This design was run with a modified .lib file in place of the original IHP SG13G2 PDK's. Gate delays, capacitances and power were changed (see the excerpt below), so these are not the results of the original IHP SG13G2. The PDK's .lef, .gds and wire RC files are unchanged.

### config.mk
export PLATFORM = ihp-sg13g2
export DESIGN_NAME = multicycle_ctrl
export DESIGN_NICKNAME = d
export VERILOG_FILES = /design/src/rtl/rv_ctrl_pkg.sv /design/src/rtl/mem_timeout_cnt.sv /design/src/rtl/multicycle_ctrl.sv
export SDC_FILE = /design/constraint.sdc
export NUM_CORES = 1
export LEC_CHECK = 0
export CORE_UTILIZATION = 53
export CTS_BUF_LIST = sg13g2_buf_16
export DETAILED_ROUTE_END_ITERATION = 10
export DONT_BUFFER_PORTS = 1
export GPL_TIMING_DRIVEN = 0
export LIB_FILES = /design/modified/sg13g2_stdcell_typ_1p20V_25C.lib
export PLACE_DENSITY = 0.69
export SETUP_SLACK_MARGIN = 0.5
export SYNTH_ARGS = -nofsm -noshare
export SYNTH_HDL_FRONTEND = slang
export SYNTH_HIERARCHICAL = 1
export SYNTH_SLANG_ARGS = --single-unit
### constraint.sdc
create_clock -name clk -period 4.3 [get_ports clk]
set_input_delay 0.86 -clock clk [delete_from_list [all_inputs] [get_ports clk]]
set_output_delay 0.86 -clock clk [all_outputs]
set_load 0.01 [all_outputs]
### src/rtl/rv_ctrl_pkg.sv
// Shared types for the RV32I multi-cycle control path: state, instruction class and datapath
// select encodings. imm_gen imports imm_sel_e from here as well.
package rv_ctrl_pkg;

  localparam logic [6:0] OpcLui    = 7'b0110111;
  localparam logic [6:0] OpcAuipc  = 7'b0010111;
  localparam logic [6:0] OpcJal    = 7'b1101111;
  localparam logic [6:0] OpcJalr   = 7'b1100111;
  localparam logic [6:0] OpcBranch = 7'b1100011;
  localparam logic [6:0] OpcLoad   = 7'b0000011;
  localparam logic [6:0] OpcStore  = 7'b0100011;
  localparam logic [6:0] OpcOpImm  = 7'b0010011;
  localparam logic [6:0] OpcOp     = 7'b0110011;

  typedef enum logic [2:0] {
    ImmI = 3'b000,
    ImmS = 3'b001,
    ImmB = 3'b010,
    ImmU = 3'b011,
    ImmJ = 3'b100
  } imm_sel_e;

  typedef enum logic [2:0] {
    StFetch,
    StDecode,
    StExecute,
    StMemory,
    StWriteback,
    StTrap
  } state_e;

  typedef enum logic [3:0] {
    ClsNone,
    ClsLui,
    ClsAuipc,
    ClsJal,
    ClsJalr,
    ClsBranch,
    ClsLoad,
    ClsStore,
    ClsOpImm,
    ClsOp
  } iclass_e;

  typedef enum logic [1:0] {SrcARs1 = 2'd0, SrcAPc = 2'd1, SrcAZero = 2'd2} alu_src_a_e;
  typedef enum logic [1:0] {SrcBRs2 = 2'd0, SrcBImm = 2'd1, SrcBFour = 2'd2} alu_src_b_e;
  typedef enum logic [1:0] {AluAdd = 2'd0, AluSub = 2'd1, AluFunct = 2'd2} alu_op_e;
  typedef enum logic [1:0] {PcPlus4 = 2'd0, PcAlu = 2'd1, PcAluAlign = 2'd2} pc_src_e;
  typedef enum logic [1:0] {WbAlu = 2'd0, WbMem = 2'd1, WbPc = 2'd2} wb_sel_e;

  // ClsNone marks an opcode this core does not implement.
  function automatic iclass_e classify(input logic [6:0] opc);
    case (opc)
      OpcLui:    return ClsLui;
      OpcAuipc:  return ClsAuipc;
      OpcJal:    return ClsJal;
      OpcJalr:   return ClsJalr;
      OpcBranch: return ClsBranch;
      OpcLoad:   return ClsLoad;
      OpcStore:  return ClsStore;
      OpcOpImm:  return ClsOpImm;
      OpcOp:     return ClsOp;
      default:   return ClsNone;
    endcase
  endfunction

  function automatic imm_sel_e imm_of(input iclass_e cls);
    case (cls)
      ClsStore:           return ImmS;
      ClsBranch:          return ImmB;
      ClsLui, ClsAuipc:   return ImmU;
      ClsJal:             return ImmJ;
      default:            return ImmI;
    endcase
  endfunction

endpackage

### src/rtl/mem_timeout_cnt.sv
// Counts stalled memory-request cycles and flags the cycle on which the wait would reach
// MEM_TIMEOUT; MEM_TIMEOUT = 0 disables the flag.
module mem_timeout_cnt #(
  parameter int unsigned MEM_TIMEOUT = 16
) (
  input  logic clk,
  input  logic rst,
  input  logic inc,
  input  logic clr,
  output logic expire
);

  localparam int unsigned CntW = (MEM_TIMEOUT > 0) ? $clog2(MEM_TIMEOUT + 1) : 1;
  localparam logic [CntW-1:0] Limit = CntW'(MEM_TIMEOUT);

  logic [CntW-1:0] cnt_q, cnt_d;

  always_comb begin
    cnt_d = cnt_q;
    if (clr) begin
      cnt_d = '0;
    end else if (inc && (cnt_q != Limit)) begin
      cnt_d = cnt_q + 1'b1;
    end
  end

  always_ff @(posedge clk or posedge rst) begin
    if (rst) begin
      cnt_q <= '0;
    end else begin
      cnt_q <= cnt_d;
    end
  end

  // Fires only on a stalled cycle, so mem_ready on the limit cycle always wins.
  assign expire = (MEM_TIMEOUT != 0) && inc && (cnt_q == Limit - 1'b1);

endmodule

### src/rtl/multicycle_ctrl.sv
// Multi-cycle control FSM for the RV32I core: fetch, decode, execute, memory, writeback, with a
// sticky trap on unknown opcodes, bad branch funct3 or memory timeout.
module multicycle_ctrl
  import rv_ctrl_pkg::*;
#(
  parameter int unsigned MEM_TIMEOUT = 16
) (
  input  logic       clk,
  input  logic       rst,
  input  logic [6:0] opcode,
  input  logic [2:0] funct3,
  input  logic       funct7_5,
  input  logic       alu_zero,
  input  logic       mem_ready,
  output logic       mem_req,
  output logic       mem_we,
  output logic       mem_addr_sel,
  output logic       ir_we,
  output logic       pc_we,
  output logic [1:0] pc_src,
  output logic [2:0] imm_sel,
  output logic [1:0] alu_src_a,
  output logic [1:0] alu_src_b,
  output logic [1:0] alu_op,
  output logic       reg_we,
  output logic [1:0] wb_sel,
  output logic       illegal_instr
);

  state_e  state_q, state_d;
  iclass_e class_q, class_d;
  logic    br_take_q, br_take_d;
  logic    illegal_q;
  logic    stall, tmo_clr, expire;

  // funct7_5 only matters to the ALU function decoder downstream.
  logic unused_funct7_5;
  assign unused_funct7_5 = funct7_5;

  assign stall   = mem_req & ~mem_ready;
  assign tmo_clr = mem_ready | (state_d != state_q);

  mem_timeout_cnt #(
    .MEM_TIMEOUT(MEM_TIMEOUT)
  ) u_mem_timeout_cnt (
    .clk   (clk),
    .rst   (rst),
    .inc   (stall),
    .clr   (tmo_clr),
    .expire(expire)
  );

  always_comb begin
    state_d   = state_q;
    class_d   = class_q;
    br_take_d = br_take_q;
    unique case (state_q)
      StFetch: begin
        if (mem_ready) begin
          state_d = StDecode;
        end else if (expire) begin
          state_d = StTrap;
        end
      end
      StDecode: begin
        class_d   = classify(opcode);
        br_take_d = 1'b0;
        state_d   = (class_d == ClsNone) ? StTrap : StExecute;
      end
      StExecute: begin
        unique case (class_q)
          ClsOp, ClsOpImm, ClsLui, ClsAuipc: state_d = StWriteback;
          ClsLoad, ClsStore:                 state_d = StMemory;
          ClsJal, ClsJalr:                   state_d = StFetch;
          ClsBranch: begin
            if (br_take_q) begin
              br_take_d = 1'b0;
              state_d   = StFetch;
            end else if (funct3[2:1] == 2'b00) begin
              // BEQ takes on zero, BNE on non-zero; a taken branch spends one more
              // EXECUTE cycle computing the target.
              if (alu_zero ^ funct3[0]) begin
                br_take_d = 1'b1;
              end else begin
                state_d = StFetch;
              end
            end else begin
              state_d = StTrap;
            end
          end
          default: state_d = StTrap;
        endcase
      end
      StMemory: begin
        if (mem_ready) begin
          state_d = (class_q == ClsStore) ? StFetch : StWriteback;
        end else if (expire) begin
          state_d = StTrap;
        end
      end
      StWriteback: state_d = StFetch;
      StTrap:      state_d = StTrap;
      default:     state_d = StTrap;
    endcase
  end

  always_ff @(posedge clk or posedge rst) begin
    if (rst) begin
      state_q   <= StFetch;
      class_q   <= ClsNone;
      br_take_q <= 1'b0;
      illegal_q <= 1'b0;
    end else begin
      state_q   <= state_d;
      class_q   <= class_d;
      br_take_q <= br_take_d;
      illegal_q <= illegal_q | (state_d == StTrap);
    end
  end

  assign illegal_instr = illegal_q;

  // Outputs are forced idle while rst is high so an in-flight request drops immediately.
  always_comb begin
    mem_req      = 1'b0;
    mem_we       = 1'b0;
    mem_addr_sel = 1'b0;
    ir_we        = 1'b0;
    pc_we        = 1'b0;
    pc_src       = PcPlus4;
    imm_sel      = ImmI;
    alu_src_a    = SrcARs1;
    alu_src_b    = SrcBRs2;
    alu_op       = AluAdd;
    reg_we       = 1'b0;
    wb_sel       = WbAlu;
    if (!rst) begin
      unique case (state_q)
        StFetch: begin
          mem_req = 1'b1;
          ir_we   = mem_ready;
          pc_we   = mem_ready;
        end
        StExecute: begin
          imm_sel = imm_of(class_q);
          unique case (class_q)
            ClsOp: alu_op = AluFunct;
            ClsOpImm: begin
              alu_src_b = SrcBImm;
              alu_op    = AluFunct;
            end
            ClsLoad, ClsStore: alu_src_b = SrcBImm;
            ClsBranch: begin
              if (br_take_q) begin
                alu_src_a = SrcAPc;
                alu_src_b = SrcBImm;
                pc_we     = 1'b1;
                pc_src    = PcAlu;
              end else begin
                alu_op = AluSub;
              end
            end
            ClsJal, ClsJalr: begin
              alu_src_a = (class_q == ClsJal) ? SrcAPc : SrcARs1;
              alu_src_b = SrcBImm;
              pc_we     = 1'b1;
              pc_src    = (class_q == ClsJal) ? PcAlu : PcAluAlign;
              reg_we    = 1'b1;
              wb_sel    = WbPc;
            end
            ClsLui: begin
              alu_src_a = SrcAZero;
              alu_src_b = SrcBImm;
            end
            ClsAuipc: begin
              alu_src_a = SrcAPc;
              alu_src_b = SrcBImm;
            end
            default: ;
          endcase
        end
        StMemory: begin
          // Keep the address computation on the ALU for the whole access.
          mem_req      = 1'b1;
          mem_addr_sel = 1'b1;
          mem_we       = (class_q == ClsStore);
          imm_sel      = imm_of(class_q);
          alu_src_b    = SrcBImm;
        end
        StWriteback: begin
          reg_we = 1'b1;
          wb_sel = (class_q == ClsLoad) ? WbMem : WbAlu;
        end
        default: ;
      endcase
    end
  end

endmodule

### ihp-sg13g2_excerpts/config.mk
# Excerpt of ihp-sg13g2/config.mk
# The design's config.mk overrides what is set with ?=.
export DONT_USE_CELLS += \
sg13g2_lgcp_1 \
sg13g2_sighold \
sg13g2_slgcp_1 \
sg13g2_dfrbp_2
export IO_PLACER_V ?= Metal2
export IO_PLACER_H ?= Metal3
export MIN_ROUTING_LAYER    ?= Metal2
export MAX_ROUTING_LAYER    ?= Metal5
### ihp-sg13g2_excerpts/tech.lef
# Excerpt of ihp-sg13g2/lef/sg13g2_tech.lef
LAYER Metal1
  TYPE ROUTING ;
  DIRECTION HORIZONTAL ;
  PITCH 0.42 ;
  WIDTH 0.16 ;
END Metal1
LAYER Metal2
  TYPE ROUTING ;
  DIRECTION VERTICAL ;
  PITCH 0.48 ;
  WIDTH 0.20 ;
END Metal2
LAYER Metal3
  TYPE ROUTING ;
  DIRECTION HORIZONTAL ;
  PITCH 0.42 ;
  WIDTH 0.20 ;
END Metal3
LAYER Metal4
  TYPE ROUTING ;
  DIRECTION VERTICAL ;
  PITCH 0.48 ;
  WIDTH 0.20 ;
END Metal4
LAYER Metal5
  TYPE ROUTING ;
  DIRECTION HORIZONTAL ;
  PITCH 0.42 ;
  WIDTH 0.20 ;
END Metal5
# Excerpt of ihp-sg13g2/lef/sg13g2_stdcell.lef
SITE CoreSite
  CLASS CORE ;
  SIZE 0.48 BY 3.78 ;
END CoreSite
### ihp-sg13g2_excerpts/setRC.tcl
# Excerpt of ihp-sg13g2/setRC.tcl
# Resistance in kohm and capacitance in pF, per um of wire. Final timing uses extracted values instead.
set_layer_rc -layer Metal2 -resistance 2.53519E-03 -capacitance 1.69121E-04
set_layer_rc -layer Metal3 -resistance 1.54329E-03 -capacitance 1.82832E-04
set_layer_rc -layer Metal4 -resistance 6.31424E-04 -capacitance 1.66454E-04
set_layer_rc -layer Metal5 -resistance 6.84051E-04 -capacitance 8.57431E-05
set_wire_rc -signal -resistance 2.07259E-03 -capacitance 1.73072E-04
set_wire_rc -clock -resistance 2.48603E-03 -capacitance 1.44812E-04
### ihp-sg13g2_excerpts/modified/cells.lib
/* Modified .lib (not the original IHP SG13G2 values) */
/* An excerpt, not the whole library; the values are the modified ones that the flow read. Cells:
   for some kinds of gate, the type with the most instances after synthesis (run 1). Some cells of
   the worst setup path after layout (run 1) are included. Delay tables are given for some arcs of
   that path, cut to the rows and columns near its slews and loads. Of an arc's conditions, only
   those that set its delay on the path are kept. Further tables are examples, with their first few
   index points only. Everything else is left out. */
/* /design/modified/sg13g2_stdcell_typ_1p20V_25C.lib (modified) */
library (sg13g2_stdcell_typ_1p20V_25C) {
  delay_model : table_lookup;
  capacitive_load_unit (1,pf);
  leakage_power_unit : "1pW";
  time_unit : "1ns";
  voltage_unit : "1V";
  nom_voltage : 1.2;
  power_lut_template (POWER_7x7ds1) {
    variable_1 : input_transition_time;
    variable_2 : total_output_net_capacitance;
  }
  lu_table_template (TIMING_DELAY_7x7ds1) {
    variable_1 : input_net_transition;
    variable_2 : total_output_net_capacitance;
  }
  power_lut_template (passive_POWER_7x1ds1) {
    variable_1 : input_transition_time;
  }
  cell (sg13g2_a21oi_1) {
    area : 9.072;
    cell_leakage_power : 223.23;
    pin (Y) {
      direction : "output";
      function : "!((A1*A2)+B1)";
      max_capacitance : 0.3;
      internal_power () {
        related_pin : "B1";
        rise_power (POWER_7x7ds1) {
          index_1 ("0.0186, 0.0966, 0.174");
          index_2 ("0.001, 0.0234, 0.039");
          values ( \
            "0.00207249, 0.002486, 0.00244785", \
            "0.00201756, 0.00225601, 0.0023004", \
            "0.00215988, 0.00218527, 0.00224026" \
          );
        }
      }
    }
    pin (A1) {
      direction : "input";
      capacitance : 0.00247141;
    }
    pin (A2) {
      direction : "input";
      capacitance : 0.00250058;
    }
    pin (B1) {
      direction : "input";
      capacitance : 0.0023602;
    }
  }
  cell (sg13g2_a221oi_1) {
    area : 14.5152;
    pin (Y) {
      direction : "output";
      function : "!((A1*A2)+(B1*B2)+C1)";
      max_capacitance : 0.3;
      timing () {
        related_pin : "C1";
        timing_sense : negative_unate;
        timing_type : combinational;
        when : "(!A1 * !A2 * B1 * !B2)";
        cell_fall (TIMING_DELAY_7x7ds1) {
          index_1 ("0.0186, 0.0966, 0.174");
          index_2 ("0.001, 0.0234");
          values ( \
            "0.0234045, 0.071293", \
            "0.046729, 0.114615", \
            "0.0593276, 0.147263" \
          );
        }
      }
    }
    pin (A1) {
      direction : "input";
      capacitance : 0.00243257;
    }
    pin (A2) {
      direction : "input";
      capacitance : 0.00246203;
    }
    pin (B1) {
      direction : "input";
      capacitance : 0.00239811;
    }
    pin (B2) {
      direction : "input";
      capacitance : 0.00247688;
    }
    pin (C1) {
      direction : "input";
      capacitance : 0.00234184;
    }
  }
  cell (sg13g2_and2_1) {
    area : 9.072;
    cell_leakage_power : 299.99;
    pin (X) {
      direction : "output";
      function : "(A*B)";
      max_capacitance : 0.3;
      timing () {
        related_pin : "B";
        timing_sense : positive_unate;
        timing_type : combinational;
        cell_rise (TIMING_DELAY_7x7ds1) {
          index_1 ("0.0186, 0.0966, 0.174");
          index_2 ("0.001, 0.0234");
          values ( \
            "0.0644866, 0.127133", \
            "0.0926216, 0.155987", \
            "0.111803, 0.176258" \
          );
        }
      }
    }
    pin (A) {
      direction : "input";
      capacitance : 0.0020849;
    }
    pin (B) {
      direction : "input";
      capacitance : 0.00207962;
    }
  }
  cell (sg13g2_buf_1) {
    area : 7.2576;
    pin (X) {
      direction : "output";
      function : "A";
      max_capacitance : 0.3;
      timing () {
        related_pin : "A";
        timing_sense : positive_unate;
        timing_type : combinational;
        cell_rise (TIMING_DELAY_7x7ds1) {
          index_1 ("0.0186, 0.0966, 0.174");
          index_2 ("0.039, 0.0648");
          values ( \
            "0.217681, 0.316222", \
            "0.264239, 0.362625", \
            "0.29365, 0.392202" \
          );
        }
      }
    }
    pin (A) {
      direction : "input";
      capacitance : 0.00194652;
    }
  }
  cell (sg13g2_buf_8) {
    area : 23.5872;
    cell_leakage_power : 789.667;
    pin (X) {
      direction : "output";
      function : "A";
      max_capacitance : 2.4;
    }
    pin (A) {
      direction : "input";
      capacitance : 0.00736657;
    }
  }
  cell (sg13g2_dfrbpq_1) {
    area : 48.9888;
    cell_leakage_power : 1041.45;
    pin (Q) {
      direction : "output";
      function : "IQ";
      max_capacitance : 0.3;
      timing () {
        related_pin : "CLK";
        timing_sense : non_unate;
        timing_type : rising_edge;
        cell_rise (TIMING_DELAY_7x7ds1) {
          index_1 ("0.0186, 0.0966");
          index_2 ("0.001, 0.0234, 0.039");
          values ( \
            "0.139118, 0.197185, 0.235736", \
            "0.172556, 0.231135, 0.269789" \
          );
        }
      }
    }
    pin (CLK) {
      direction : "input";
      capacitance : 0.00213265;
      internal_power () {
        rise_power (passive_POWER_7x1ds1) {
          index_1 ("0.0186, 0.0966");
          values ( \
            "0.00950025, 0.00916803" \
          );
        }
      }
    }
    pin (D) {
      direction : "input";
      capacitance : 0.00109311;
    }
    pin (RESET_B) {
      direction : "input";
      capacitance : 0.00391673;
    }
    ff (IQ,IQN) {
      clear : "RESET_B'";
      clocked_on : "CLK";
      next_state : "D";
    }
  }
  cell (sg13g2_inv_1) {
    area : 5.4432;
    cell_leakage_power : 151.838;
    pin (Y) {
      direction : "output";
      function : "!(A)";
      max_capacitance : 0.3;
      timing () {
        related_pin : "A";
        timing_sense : negative_unate;
        timing_type : combinational;
        cell_rise (TIMING_DELAY_7x7ds1) {
          index_1 ("0.0186, 0.0966");
          index_2 ("0.001, 0.0234");
          values ( \
            "0.0331092, 0.136684", \
            "0.0641318, 0.20508" \
          );
        }
      }
    }
    pin (A) {
      direction : "input";
      capacitance : 0.00278143;
    }
  }
  cell (sg13g2_mux2_1) {
    area : 18.144;
    cell_leakage_power : 549.336;
    pin (X) {
      direction : "output";
      function : "(!S*A0)+(S*A1)";
      max_capacitance : 0.3;
      timing () {
        related_pin : "A0";
        timing_sense : positive_unate;
        timing_type : combinational;
        cell_rise (TIMING_DELAY_7x7ds1) {
          index_1 ("0.0186, 0.0966, 0.174");
          index_2 ("0.001, 0.0234, 0.039");
          values ( \
            "0.0723191, 0.136964, 0.177597", \
            "0.104828, 0.169777, 0.210499", \
            "0.12695, 0.192716, 0.233569" \
          );
        }
      }
    }
    pin (A0) {
      direction : "input";
      capacitance : 0.00258591;
    }
    pin (A1) {
      direction : "input";
      capacitance : 0.00268269;
    }
    pin (S) {
      direction : "input";
      capacitance : 0.00469679;
    }
  }
  cell (sg13g2_nand2_1) {
    area : 7.2576;
    cell_leakage_power : 148.679;
    pin (Y) {
      direction : "output";
      function : "!(A*B)";
      max_capacitance : 0.3;
    }
    pin (A) {
      direction : "input";
      capacitance : 0.00277049;
    }
    pin (B) {
      direction : "input";
      capacitance : 0.002859;
    }
  }
  cell (sg13g2_nand4_1) {
    area : 10.8864;
    pin (Y) {
      direction : "output";
      function : "!(A*B*C*D)";
      max_capacitance : 0.3;
      timing () {
        related_pin : "D";
        timing_sense : negative_unate;
        timing_type : combinational;
        cell_fall (TIMING_DELAY_7x7ds1) {
          index_1 ("0.0186, 0.0966");
          index_2 ("0.001, 0.0234");
          values ( \
            "0.111991, 0.352202", \
            "0.146872, 0.39148" \
          );
        }
      }
    }
    pin (A) {
      direction : "input";
      capacitance : 0.00275619;
    }
    pin (B) {
      direction : "input";
      capacitance : 0.00288993;
    }
    pin (C) {
      direction : "input";
      capacitance : 0.00290791;
    }
    pin (D) {
      direction : "input";
      capacitance : 0.00287937;
    }
  }
  cell (sg13g2_nor2_1) {
    area : 7.2576;
    cell_leakage_power : 189.066;
    pin (Y) {
      direction : "output";
      function : "!(A+B)";
      max_capacitance : 0.3;
      timing () {
        related_pin : "B";
        timing_sense : negative_unate;
        timing_type : combinational;
        cell_fall (TIMING_DELAY_7x7ds1) {
          index_1 ("0.0966, 0.174");
          index_2 ("0.001, 0.0234");
          values ( \
            "0.0600431, 0.166496", \
            "0.0758156, 0.214278" \
          );
        }
      }
      internal_power () {
        related_pin : "B";
        rise_power (POWER_7x7ds1) {
          index_1 ("0.0186, 0.0966");
          index_2 ("0.001, 0.0234, 0.039");
          values ( \
            "0.00319907, 0.00379743, 0.00380102", \
            "0.00307961, 0.00343467, 0.00348554" \
          );
        }
      }
    }
    pin (A) {
      direction : "input";
      capacitance : 0.00228051;
    }
    pin (B) {
      direction : "input";
      capacitance : 0.00218929;
    }
  }
  cell (sg13g2_o21ai_1) {
    area : 9.072;
    cell_leakage_power : 169.698;
    pin (Y) {
      direction : "output";
      function : "!((A1+A2)*B1)";
      max_capacitance : 0.3;
      timing () {
        related_pin : "A1";
        timing_sense : negative_unate;
        timing_type : combinational;
        cell_rise (TIMING_DELAY_7x7ds1) {
          index_1 ("0.0186, 0.0966, 0.174");
          index_2 ("0.001, 0.0234");
          values ( \
            "0.0614942, 0.205737", \
            "0.0877204, 0.235549", \
            "0.104773, 0.261064" \
          );
        }
      }
    }
    pin (A1) {
      direction : "input";
      capacitance : 0.00357384;
    }
    pin (A2) {
      direction : "input";
      capacitance : 0.00354104;
    }
    pin (B1) {
      direction : "input";
      capacitance : 0.00340221;
    }
  }
  cell (sg13g2_or2_1) {
    area : 9.072;
    cell_leakage_power : 270.003;
    pin (X) {
      direction : "output";
      function : "(A+B)";
      max_capacitance : 0.3;
    }
    pin (A) {
      direction : "input";
      capacitance : 0.00244406;
    }
    pin (B) {
      direction : "input";
      capacitance : 0.00227415;
    }
  }
  cell (sg13g2_or3_1) {
    area : 12.7008;
    pin (X) {
      direction : "output";
      function : "(A+B+C)";
      max_capacitance : 0.3;
      timing () {
        related_pin : "C";
        timing_sense : positive_unate;
        timing_type : combinational;
        cell_fall (TIMING_DELAY_7x7ds1) {
          index_1 ("0.174, 0.3294, 0.6408");
          index_2 ("0.001, 0.0234");
          values ( \
            "0.258053, 0.378438", \
            "0.313036, 0.436867", \
            "0.389121, 0.522973" \
          );
        }
      }
    }
    pin (A) {
      direction : "input";
      capacitance : 0.00256829;
    }
    pin (B) {
      direction : "input";
      capacitance : 0.00250235;
    }
    pin (C) {
      direction : "input";
      capacitance : 0.00237905;
    }
  }
  cell (sg13g2_tielo) {
    area : 7.2576;
    cell_leakage_power : 67.1037;
    pin (L_LO) {
      direction : "output";
      function : "0";
    }
  }
  cell (sg13g2_xor2_1) {
    area : 14.5152;
    cell_leakage_power : 430.624;
    pin (X) {
      direction : "output";
      function : "(A^B)";
      max_capacitance : 0.3;
      timing () {
        related_pin : "A";
        timing_sense : non_unate;
        timing_type : combinational;
        cell_rise (TIMING_DELAY_7x7ds1) {
          index_1 ("0.0186, 0.0966, 0.174");
          index_2 ("0.001, 0.0234, 0.039");
          values ( \
            "0.0957237, 0.310787, 0.458084", \
            "0.142364, 0.36474, 0.512516", \
            "0.170905, 0.410157, 0.55917" \
          );
        }
      }
    }
    pin (A) {
      direction : "input";
      capacitance : 0.0052282;
    }
    pin (B) {
      direction : "input";
      capacitance : 0.00467341;
    }
  }
}
The following results are with the modified .lib, not the original.
* The excerpt's cells in the synthesized netlist (run 1) *
instances and area
  cell type         number  area (um2)
  nor2_1            17      123.4
  dfrbpq_1          14      685.8
  nand2_1           14      101.6
  a21oi_1           13      117.9
  o21ai_1           13      117.9
  inv_1             11      59.9
  or2_1             9       81.6
  and2_1            5       45.4
  buf_8             4       94.3
  mux2_1            4       72.6
  a221oi_1          4       58.1
  nand4_1           4       43.5
  xor2_1            3       43.5
  buf_1             2       14.5
  or3_1             1       12.7
  tielo             1       7.3
  other types (19)  55      705.8
  all cells         174     2385.9

* Cell delays on the worst setup path of the routed design (run 1) *
Extracted parasitics: loads include the wires, and delays are computed at the effective capacitance, not at the whole load.

launch
  path kind = input to register
  input arrival = 0.8600 ns

arcs
  cell type  arc      edges         input wire delay (ns)  input slew (ns)  load capacitance (pF)  arc delay (ns)
  inv_1      A -> Y   fall -> rise  0.0001                 0.0003           0.0094                 0.0615
  buf_1      A -> X   rise -> rise  0.0000                 0.0666           0.0480                 0.2802
  and2_1     A -> X   rise -> rise  0.0004                 0.2743           0.0152                 0.1680
  and2_1     B -> X   rise -> rise  0.0000                 0.0701           0.0186                 0.1326
  nand4_1    D -> Y   rise -> fall  0.0002                 0.0783           0.0124                 0.2630
  or3_1      C -> X   fall -> fall  0.0001                 0.2343           0.0080                 0.3175
  inv_1      A -> Y   fall -> rise  0.0001                 0.0812           0.0143                 0.1373
  nor2_1     B -> Y   rise -> fall  0.0001                 0.1206           0.0074                 0.0984
  nor3_1     B -> Y   fall -> rise  0.0001                 0.0660           0.0035                 0.1512
  a221oi_1   C1 -> Y  rise -> fall  0.0000                 0.1277           0.0072                 0.0727
  a21oi_1    A1 -> Y  fall -> rise  0.0000                 0.1078           0.0034                 0.0836
  or4_1      B -> X   rise -> rise  0.0000                 0.0737           0.0190                 0.2371
  nor2_1     A -> Y   rise -> fall  0.0003                 0.1377           0.0029                 0.0923

end of the path
  data arrival time = 2.9569 ns
  data required time = 4.3556 ns
  setup slack = 1.3986 ns

The following results are with the modified .lib, not the original.
==> results of run 1 <==
-- final timing paths --
kind,cells after the start,end,slack [ps]
setup / recovery,13,u_mem_timeout_cnt/cnt_q[1],1400
hold / removal,2,u_mem_timeout_cnt/cnt_q[4],290
setup reg to reg,15,u_mem_timeout_cnt/cnt_q[1],1650
hold reg to reg,2,u_mem_timeout_cnt/cnt_q[4],290
max in group asynchronous,2,illegal_instr,3090
min in group asynchronous,1,u_mem_timeout_cnt/cnt_q[3],960
-- critical path: stages --
cell and delay, ps:
inv_1 60, buf_1 280, and2_1 170, and2_1 130, nand4_1 260, or3_1 320
inv_1 140, nor2_1 100, nor3_1 150, a221oi_1 70, a21oi_1 80, or4_1 240
nor2_1 90
-- final cells by class --
class,instances,share of cell area
Multi-Input combinational cell,138,0.541
Sequential cell,14,0.264
Buffer,10,0.0881
Clock buffer,3,0.0524
Timing Repair Buffer,10,0.0280
Inverter,11,0.0231
Tie cell,1,0.00280
-- cells by family after synthesis --
group / Yosys count / share of synthesized area
muxes: 4 / 0.0304
buffers and inverters: 21 / 0.121
DFF: 14 / 0.287
AOI/OAI and AO/OA: 36 / 0.155
other: 1 / 0.00304
xor gates and xnor gates: 5 / 0.0304
and+or+nand+nor: 93 / 0.373
-- registers in the layout, indices dropped and copies added, names as in the netlist --
| signal | cells |
|---|---|
| class_q | 4 |
| illegal_instr | 1 |
| br_take_q | 1 |
| state_q | 3 |
| u_mem_timeout_cnt/cnt_q | 5 |
-- cell usage in the layout, fill, tap and decap left out, types with 2 or more instances in the layout --
cell      count
a21o_1        4
a21oi_1      13
a221oi_1      4
and2_1        5
buf_1        12
buf_16        5
buf_4         2
buf_8         4
dfrbpq_1     14
inv_1        11
mux2_1        4
nand2_1      14
nand2b_1      8
nand2b_2      4
nand3_1       3
nand3b_1      4
nand4_1       4
nor2_1       17
nor2b_1       3
nor3_1        4
nor4_1       10
o21ai_1      13
or2_1         9
or4_1         2
xnor2_1       2
xor2_1        3
-- through the flow --
stage                     utilization  instances
final                           0.605        187
after global routing            0.605        187
after CTS                       0.605        187
after detailed placement        0.573        184
after global placement          0.556        174
after floorplan                     -        174
-- power breakdown --
part	switching (W)	internal [W]	total, W
logic	0.00000780	0.00000759	0.0000154
registers	0.000000189	0.000146	0.000146
clock network	0.0000291	0.0000962	0.000125
-- routing by layer --
metal	vias up	part of all wire
Metal5	-	0
Metal4	0	0.041
Metal3	39	0.45
Metal2	560	0.51
Metal1	645	-
==> flow_summary.json, run 1 <==
{
  "numCtsBuffers": 3,
  "fillers": 244,
  "die_width_um": 102,
  "clock_sink_count": 14,
  "die_height_um": 102,
  "nets": 204,
  "worst-slew-pin-transition_ps": 421,
  "hold_start": "u_mem_timeout_cnt/cnt_q[4]",
  "metal3WireLength_um": 2060,
  "drive_above_1_share": 0.107,
  "groute.layer.metal4.usage": 0,
  "wl_per_cell_um": 24.5,
  "synth_top_area_share": 0.287,
  "cts_hold_buffers": 0,
  "clk_pin_slew_worst_paths_ps": 30,
  "critPathMaxFanout": 8,
  "grt_remaining_overflow": 0,
  "place_ws_ps": 1220,
  "n_antenna_cell": 0,
  "antenna_found_initial": 0,
  "netlist_instances": 174,
  "cts_max_level": 1,
  "number_of_top_level_pins": 35,
  "fanout_violations": 0,
  "grt_pass1_wl_um": 7450,
  "setup_viol": 0,
  "synth.largest_area_cell": "dfrbpq_1",
  "cts-resized-gates": 0,
  "worstSetupEndpointType": "register",
  "critical_path_arrival_ps": 2960,
  "clock-skew-final_ps": 0.828,
  "min-delay-path-class": "reg2reg",
  "grt_pass1_vias": 1184,
  "grt_max_degree": 9,
  "max-clock-path-buffers": 2,
  "static_leak_nw": 161,
  "cts-root-buf": "buf_16",
  "routed-via-count": 1244,
  "globalRouteTotalUtil": 0.0632,
  "wl_metal2_um": 2330,
  "use_metal2": 0.168,
  "grt.metal3_usage": 0.0952,
  "grt_max_usage_layer": "Metal2",
  "multi_input_comb_area_mm2": 0.00140,
  "initialDrtViolationCount": 90,
  "ys_seq_elements": 14,
  "synthTopCellsByArea": "dfrbpq_1, nor2_1, a21oi_1",
  "postLayoutCellArea_mm2": 0.00259,
  "tap_cells": 0,
  "period_minus_slack_ps": 2900,
  "number_of_hold_violations_in_the_final_report": 0,
  "synth_flop_cell": "dfrbpq_1",
  "worst_max_slew_margin_expressed_relative_to_the_limit": 0.832,
  "wl_metal4_um": 188,
  "reg2reg_launch_point": "state_q[0]",
  "drv.max_cap_violation_count": 0,
  "placeableCoreArea_mm2": 0.00429,
  "critPathLaunchType": "input pin",
  "row_count": 17,
  "net_count_of_the_mapped_netlist": 189,
  "vdd_ir_drop_max_mv": 1.64,
  "timing.fmax_ghz": 0.345,
  "synth.cell_area_mm2": 0.00239,
  "postLayoutSetupSlackWorst_ps": 1400,
  "drtPass1Iterations": 4,
  "antenna_left": 0,
  "cts_tree": "done",
  "layout-area-overhead-vs-synth_pct": 8.75,
  "ff_latch_area_um2": 686,
  "run_status": "finished clean",
  "die_ar_mm2": 0.0104,
  "yosys.cell_count.top_type": "nor2_1",
  "drt-vias-per-instance": 6.65,
  "commonest_cells_post_synth": "nor2_1, dfrbpq_1, nand2_1, a21oi_1, o21ai_1",
  "grt_setup_unrepaired": "false",
  "synth.yosys.seq_area_share": 0.287,
  "report.final.slew_viol_count": 0,
  "origin_of_the_worst_setup_path": "rst",
  "timing.hold.ws_ps": 289,
  "port_buffers": 0,
  "post-route-period-util": 0.675,
  "synth_warnings": 4,
  "post-route-drc-count": 0,
  "place_congestion": 0.539,
  "path_class": "in2reg",
  "power_w": 0.000287,
  "post-cts-setup-buffers": 0,
  "cp.required_ps": 4360,
  "clock_latency_ps": 170,
  "syn_area_per_cell_um2": 13.7,
  "floorplan.initialDensity": 0.556,
  "synth.distinct_cells": 35,
  "fin_tns_setup_ps": 0,
  "dp_hpwl_um": 3780,
  "detailed_place.area_mm2": 0.00246,
  "power-per-cell-area_mw_per_mm2": 111,
  "routed_wirelength_um": 4580
}
Note: power is estimated with default switching activity, not from simulation.
==> inputs of run 2 (changes only) <==
- clock period: 4.3 -> 3 ns (I/O delays scaled with it)
The following results are with the modified .lib, not the original.
==> flow_summary.json, run 2 (same netlist as run 1, synthesis figures left out) <==
{
  "drtPass1Iterations": 4,
  "power.combinational.fraction": 0.055,
  "max-clock-path-buffers": 2,
  "layout.core_utilization": 0.620,
  "grt.metal3_usage": 0.0952,
  "drive_above_1_share": 0.158,
  "layout-area-overhead-vs-synth_pct": 11.3,
  "use_metal2": 0.169,
  "placeableCoreArea_mm2": 0.00429,
  "die_ar_mm2": 0.0104,
  "place_congestion": 0.539,
  "cts_hold_buffers": 0,
  "run_status": "finished clean",
  "cells_traversed_along_the_worst_timing_path": "buf_16, buf_1, nand2b_2, nor4_2, nand3_1, nand2_2, or2_1",
  "worstSetupEndpointType": "output pin",
  "number_of_hold_violations_in_the_final_report": 0,
  "largest_reg_flops": 5,
  "tap_cells": 0,
  "cpMaxStageDelayCell": "nand3_1",
  "critPathLaunchType": "register",
  "post-route-drc-count": 0,
  "critPathMaxFanout": 8,
  "timing.fmax_ghz": 0.432,
  "fanout_violations": 0,
  "timing.critical_path.max_delay_family": "simple AND/OR/NAND/NOR gates",
  "wl_per_cell_um": 24.8,
  "grt_max_usage_layer": "Metal2",
  "port_buffers": 0,
  "routed_wirelength_um": 4710,
  "netSwitchingFraction": 0.133,
  "routed-via-count": 1270,
  "path_class": "reg2out",
  "post-route-period-util": 0.771,
  "worst-path-buf-inv": 2,
  "fin_tns_setup_ps": 0,
  "power-per-cell-area_mw_per_mm2": 156,
  "drt-vias-per-instance": 6.68,
  "worst-slew-pin-transition_ps": 412,
  "nets": 207,
  "drv.max_cap_violation_count": 0,
  "postLayoutSetupSlackWorst_ps": 687,
  "reg_top3": "u_mem_timeout_cnt/cnt_q x5, class_q x4, state_q x3",
  "min-delay-path-class": "reg2reg",
  "antenna_found_initial": 0,
  "clock_sink_count": 14,
  "period_minus_slack_ps": 2310,
  "clock_latency_ps": 170,
  "die_height_um": 102,
  "number_of_top_level_pins": 35,
  "place_ws_ps": 175,
  "numCtsBuffers": 3,
  "regMostFlops": "u_mem_timeout_cnt/cnt_q",
  "clk_pin_slew_worst_paths_ps": 30,
  "cp.required_ps": 2400,
  "worst_max_slew_margin_expressed_relative_to_the_limit": 0.836,
  "groute.layer.metal4.usage": 0,
  "n_antenna_cell": 0,
  "report.final.slew_viol_count": 0,
  "grt_max_degree": 9,
  "grt_pass1_vias": 1182,
  "critical_path_arrival_ps": 1710,
  "grt_setup_unrepaired": "false",
  "cts_max_level": 1,
  "setup_viol": 0,
  "cts_tree": "done",
  "layout.cells.most_common_list": "nor2_1, nand2_1, dfrbpq_1",
  "power.share.clock": 0.438,
  "reg2reg_setup_slack_ps": 730,
  "grt_pass1_wl_um": 7470,
  "static_leak_nw": 159,
  "vdd_ir_drop_max_mv": 1.48,
  "net-switching-power_w": 0.0000549,
  "cts-root-buf": "buf_16",
  "pwr-share-seq": 0.507,
  "critical-path-max-stage-delay_ps": 300,
  "initialDrtViolationCount": 91,
  "fillers": 236,
  "floorplan.initialDensity": 0.556,
  "row_count": 17,
  "globalRouteTotalUtil": 0.0634,
  "internal_power_w": 0.000358,
  "antenna_left": 0,
  "dp_hpwl_um": 3780,
  "clock-skew-final_ps": 1.10,
  "grt_remaining_overflow": 0,
  "die_width_um": 102
}
-- run 2: final timing paths --
path / start / endpoint / depth (start not counted)
hold / removal: u_mem_timeout_cnt/cnt_q[4] / u_mem_timeout_cnt/cnt_q[4] / 2
min in group asynchronous: rst / u_mem_timeout_cnt/cnt_q[3] / 1
setup / recovery: class_q[2] / alu_src_b[0] / 7
setup reg to reg: state_q[0] / u_mem_timeout_cnt/cnt_q[3] / 15
max in group asynchronous: rst / illegal_instr / 2
hold reg to reg: u_mem_timeout_cnt/cnt_q[4] / u_mem_timeout_cnt/cnt_q[4] / 2
-- run 2: final cells by class --
cell class | instances | area, µm² | area share
multi-input combinational | 138 | 1430 | 0.537
sequential | 14 | 686 | 0.258
buffer | 10 | 229 | 0.0861
clock buffer | 3 | 136 | 0.0512
timing repair buffer | 13 | 111 | 0.0417
inverter | 11 | 61.7 | 0.0232
tie | 1 | 7.26 | 0.00273
-- run 2: per-layer routing --
| layer | vias to the layer above | routed length (µm) |
|---|---|---|
| Metal2 | 568 | 2390 |
| Metal5 | - | 0 |
| Metal4 | 0 | 227 |
| Metal3 | 52 | 2090 |
| Metal1 | 650 | - |
-- run 2: timing repair --
action | CTS | global route
resized for setup | 1 | 11
endpoints found under the setup margin | 6 | 7
setup buffers | 1 | 2
pin swaps | 2 | 6
gates cloned | 0 | 0
-- run 2: power by group through the flow --
| stage | Combinational, W | Clock [W] | Sequential (W) |
|---|---|---|---|
| after floorplan | 0.0000177 | 0 | 0.000212 |
| after global placement | 0.0000205 | 0 | 0.000212 |
| after detailed placement | 0.0000220 | 0 | 0.000212 |
| after CTS | 0.0000223 | 0.000185 | 0.000210 |
| after global routing | 0.0000251 | 0.000194 | 0.000209 |
| final | 0.0000227 | 0.000181 | 0.000210 |
-- run 2: worst reg2reg max path, delay by kind of cell (launching register included) --
kind | cells | stage delay (ps)
DFF | 1 | 160
AOI/OAI and AO/OA | 3 | 240
buffers and inverters | 3 | 320
and+or+nand+nor | 9 | 1450
-- run 2: stage by stage --
step | total power (W) | cells | hold slack [ps] | cell area (µm²)
2_1_floorplan | 0.000229 | 174 | 258 | 2390
3_3_place_gp | 0.000232 | 174 | 274 | 2390
3_5_place_dp | 0.000234 | 184 | 281 | 2460
4_1_cts | 0.000417 | 188 | 289 | 2600
5_1_grt | 0.000428 | 190 | 325 | 2660
6_report | 0.000414 | 190 | 298 | 2660
==> inputs of run 3 (changes only) <==
- ABC_AREA: default -> 1
- clock period: 3 -> 2.3 ns (I/O delays scaled with it)
The following results are with the modified .lib, not the original.
==> flow_summary.json, run 3 <==
{
  "antenna_left": 0,
  "synthTopCellsByArea": "dfrbpq_1, a21oi_1, nand2_1",
  "cp.required_ps": 2360,
  "dp_hpwl_um": 4000,
  "place_ws_ps": 154,
  "post-route-drc-count": 0,
  "clk_pin_slew_worst_paths_ps": 30,
  "antenna_found_initial": 0,
  "reg2reg_launch_point": "state_q[2]",
  "routed-via-count": 1619,
  "postLayoutCellArea_mm2": 0.00303,
  "number_of_top_level_pins": 35,
  "globalRouteTotalUtil": 0.0764,
  "place_congestion": 0.509,
  "grt_max_degree": 9,
  "path_class": "reg2reg",
  "synth.distinct_cells": 28,
  "placeableCoreArea_mm2": 0.00423,
  "commonest_cells_post_synth": "inv_1, nand2_1, a21oi_1, nor2_1, o21ai_1",
  "n_antenna_cell": 0,
  "port_buffers": 0,
  "routed_wirelength_um": 5940,
  "power-per-cell-area_mw_per_mm2": 179,
  "layout.cells.most_common": "buf_1",
  "setup_viol": 0,
  "postLayoutSetupSlackWorst_ps": 250,
  "clock-skew-final_ps": 0.574,
  "reg_top3": "u_mem_timeout_cnt/cnt_q x5, class_q x4, state_q x3",
  "grt_max_usage_layer": "Metal2",
  "worstSetupEndpointType": "register",
  "grt_remaining_overflow": 0,
  "cts-root-buf": "buf_16",
  "worst_max_slew_margin_expressed_relative_to_the_limit": 0.876,
  "regMostFlops": "u_mem_timeout_cnt/cnt_q",
  "layout.cells.most_common_list": "buf_1, inv_1, a21oi_1",
  "max-clock-path-buffers": 2,
  "min-delay-path-class": "reg2reg",
  "hold_path_depth": 1,
  "numCtsBuffers": 3,
  "cts_tree": "done",
  "synth_warnings": 4,
  "critPathLaunchType": "register",
  "die_width_um": 101,
  "grt_setup_unrepaired": "true",
  "critPathMaxFanout": 6,
  "ys_seq_elements": 14,
  "clock_sink_count": 14,
  "row_count": 17,
  "grt_pass1_wl_um": 8880,
  "drtPass1Iterations": 4,
  "groute.layer.metal4.usage": 0.00236,
  "synth.cell_area_mm2": 0.00233,
  "fanout_violations": 0,
  "initialDrtViolationCount": 116,
  "largest_reg_flops": 5,
  "cp-endpoint": "u_mem_timeout_cnt/cnt_q[2]",
  "period_minus_slack_ps": 2050,
  "use_metal2": 0.216,
  "nets": 275,
  "vdd_ir_drop_max_mv": 3.42,
  "r2r-end": "u_mem_timeout_cnt/cnt_q[2]",
  "floorplan.initialDensity": 0.551,
  "grt.metal3_usage": 0.103,
  "number_of_hold_violations_in_the_final_report": 0,
  "critical_path_arrival_ps": 2110,
  "netlist_instances": 206,
  "drt-vias-per-instance": 6.28,
  "report.final.slew_viol_count": 0,
  "synth.largest_area_cell": "dfrbpq_1",
  "drive_above_1_share": 0.244,
  "run_status": "finished clean",
  "clock_latency_ps": 170,
  "grt_pass1_vias": 1431,
  "drv.max_cap_violation_count": 0,
  "wl_per_cell_um": 23.0,
  "synth_top_area_share": 0.294,
  "static_leak_nw": 138,
  "layout-area-overhead-vs-synth_pct": 30.2,
  "syn_area_per_cell_um2": 11.3,
  "die_ar_mm2": 0.0103,
  "synth.yosys.seq_area_share": 0.294,
  "die_height_um": 101,
  "timing.fmax_ghz": 0.488,
  "fillers": 202,
  "synth_flop_cell": "dfrbpq_1",
  "detailed_place.area_mm2": 0.00239,
  "post-route-period-util": 0.891,
  "cts_max_level": 1,
  "reg2reg_setup_slack_ps": 250,
  "origin_of_the_worst_setup_path": "state_q[2]",
  "tap_cells": 0,
  "yosys.cell_count.top_type": "inv_1",
  "worstRegToRegCells": 17,
  "fin_tns_setup_ps": 0,
  "worst-slew-pin-transition_ps": 311,
  "net_count_of_the_mapped_netlist": 221
}
==> run 3: worst min path at each step <==
stage / startpoint / slack (ps) / end
after floorplan: br_take_q / 230 / br_take_q
after global placement: br_take_q / 250 / br_take_q
after detailed placement: br_take_q / 260 / br_take_q
after CTS: br_take_q / 270 / br_take_q
after global routing: br_take_q / 300 / br_take_q
final: br_take_q / 270 / br_take_q
==> run 3: per-layer routing <==
layer,wire length (µm),share of wire
Metal2,3030,0.51
Metal3,2310,0.39
Metal4,604,0.10
Metal5,1,0.00017
==> run 3: cell families (layout without fill, tap and decap cells) <==
family          count (synthesis)  count (layout)  synth area share
simple gates                  102             102             0.379
compound gates                 48              48             0.193
buf+inv                        41              93             0.131
flops                          14              14             0.294
other cells                     1               1           0.00312
==> run 3: stage by stage <==
step                      hold slack (ps)  power [W]  utilization  instances
final                                 273   0.000543        0.718        258
after global routing                  299   0.000558        0.718        258
after CTS                             274   0.000544        0.669        244
after detailed placement              255   0.000302        0.565        207
after global placement                249   0.000301        0.563        206
after floorplan                       235   0.000297            -        206
==> run 3: worst max-delay path, stage by stage, from the launching register on <==
cell,delay [ps]
dfrbpq_2,170
buf_16,110
inv_8,40
nand3_1,190
nand2_2,110
inv_2,70
nor3_2,160
inv_2,90
buf_1,110
buf_1,90
buf_1,80
buf_1,90
buf_1,100
buf_1,90
buf_2,110
nor3_2,180
o21ai_1,80
nor2_1,70
==> run 3: area by class of cell <==
type | instances | area (µm²) | share of cell area
multi-input cells | 150 | 1450 | 0.477
flip-flops and latches | 14 | 691 | 0.228
repair buffers | 49 | 397 | 0.131
inverters | 39 | 301 | 0.0993
clock buffers | 3 | 136 | 0.0449
plain buffers | 2 | 52.6 | 0.0173
tie cells | 1 | 7.26 | 0.00239
==> run 3: power by group <==
group	internal [W]	switching [W]	total [W]
sequential	0.000276	0.000000854	0.000276
combinational	0.0000103	0.0000153	0.0000256
clock	0.000180	0.0000604	0.000240
total	0.000466	0.0000765	0.000543
==> run 3: timing repair <==
item	4_1_cts	5_1_grt
setup buffers	34	14
resized for setup	17	23
setup endpoints to repair	15	21
gates cloned	0	0
hold buffers	0	0
pin swaps	17	14
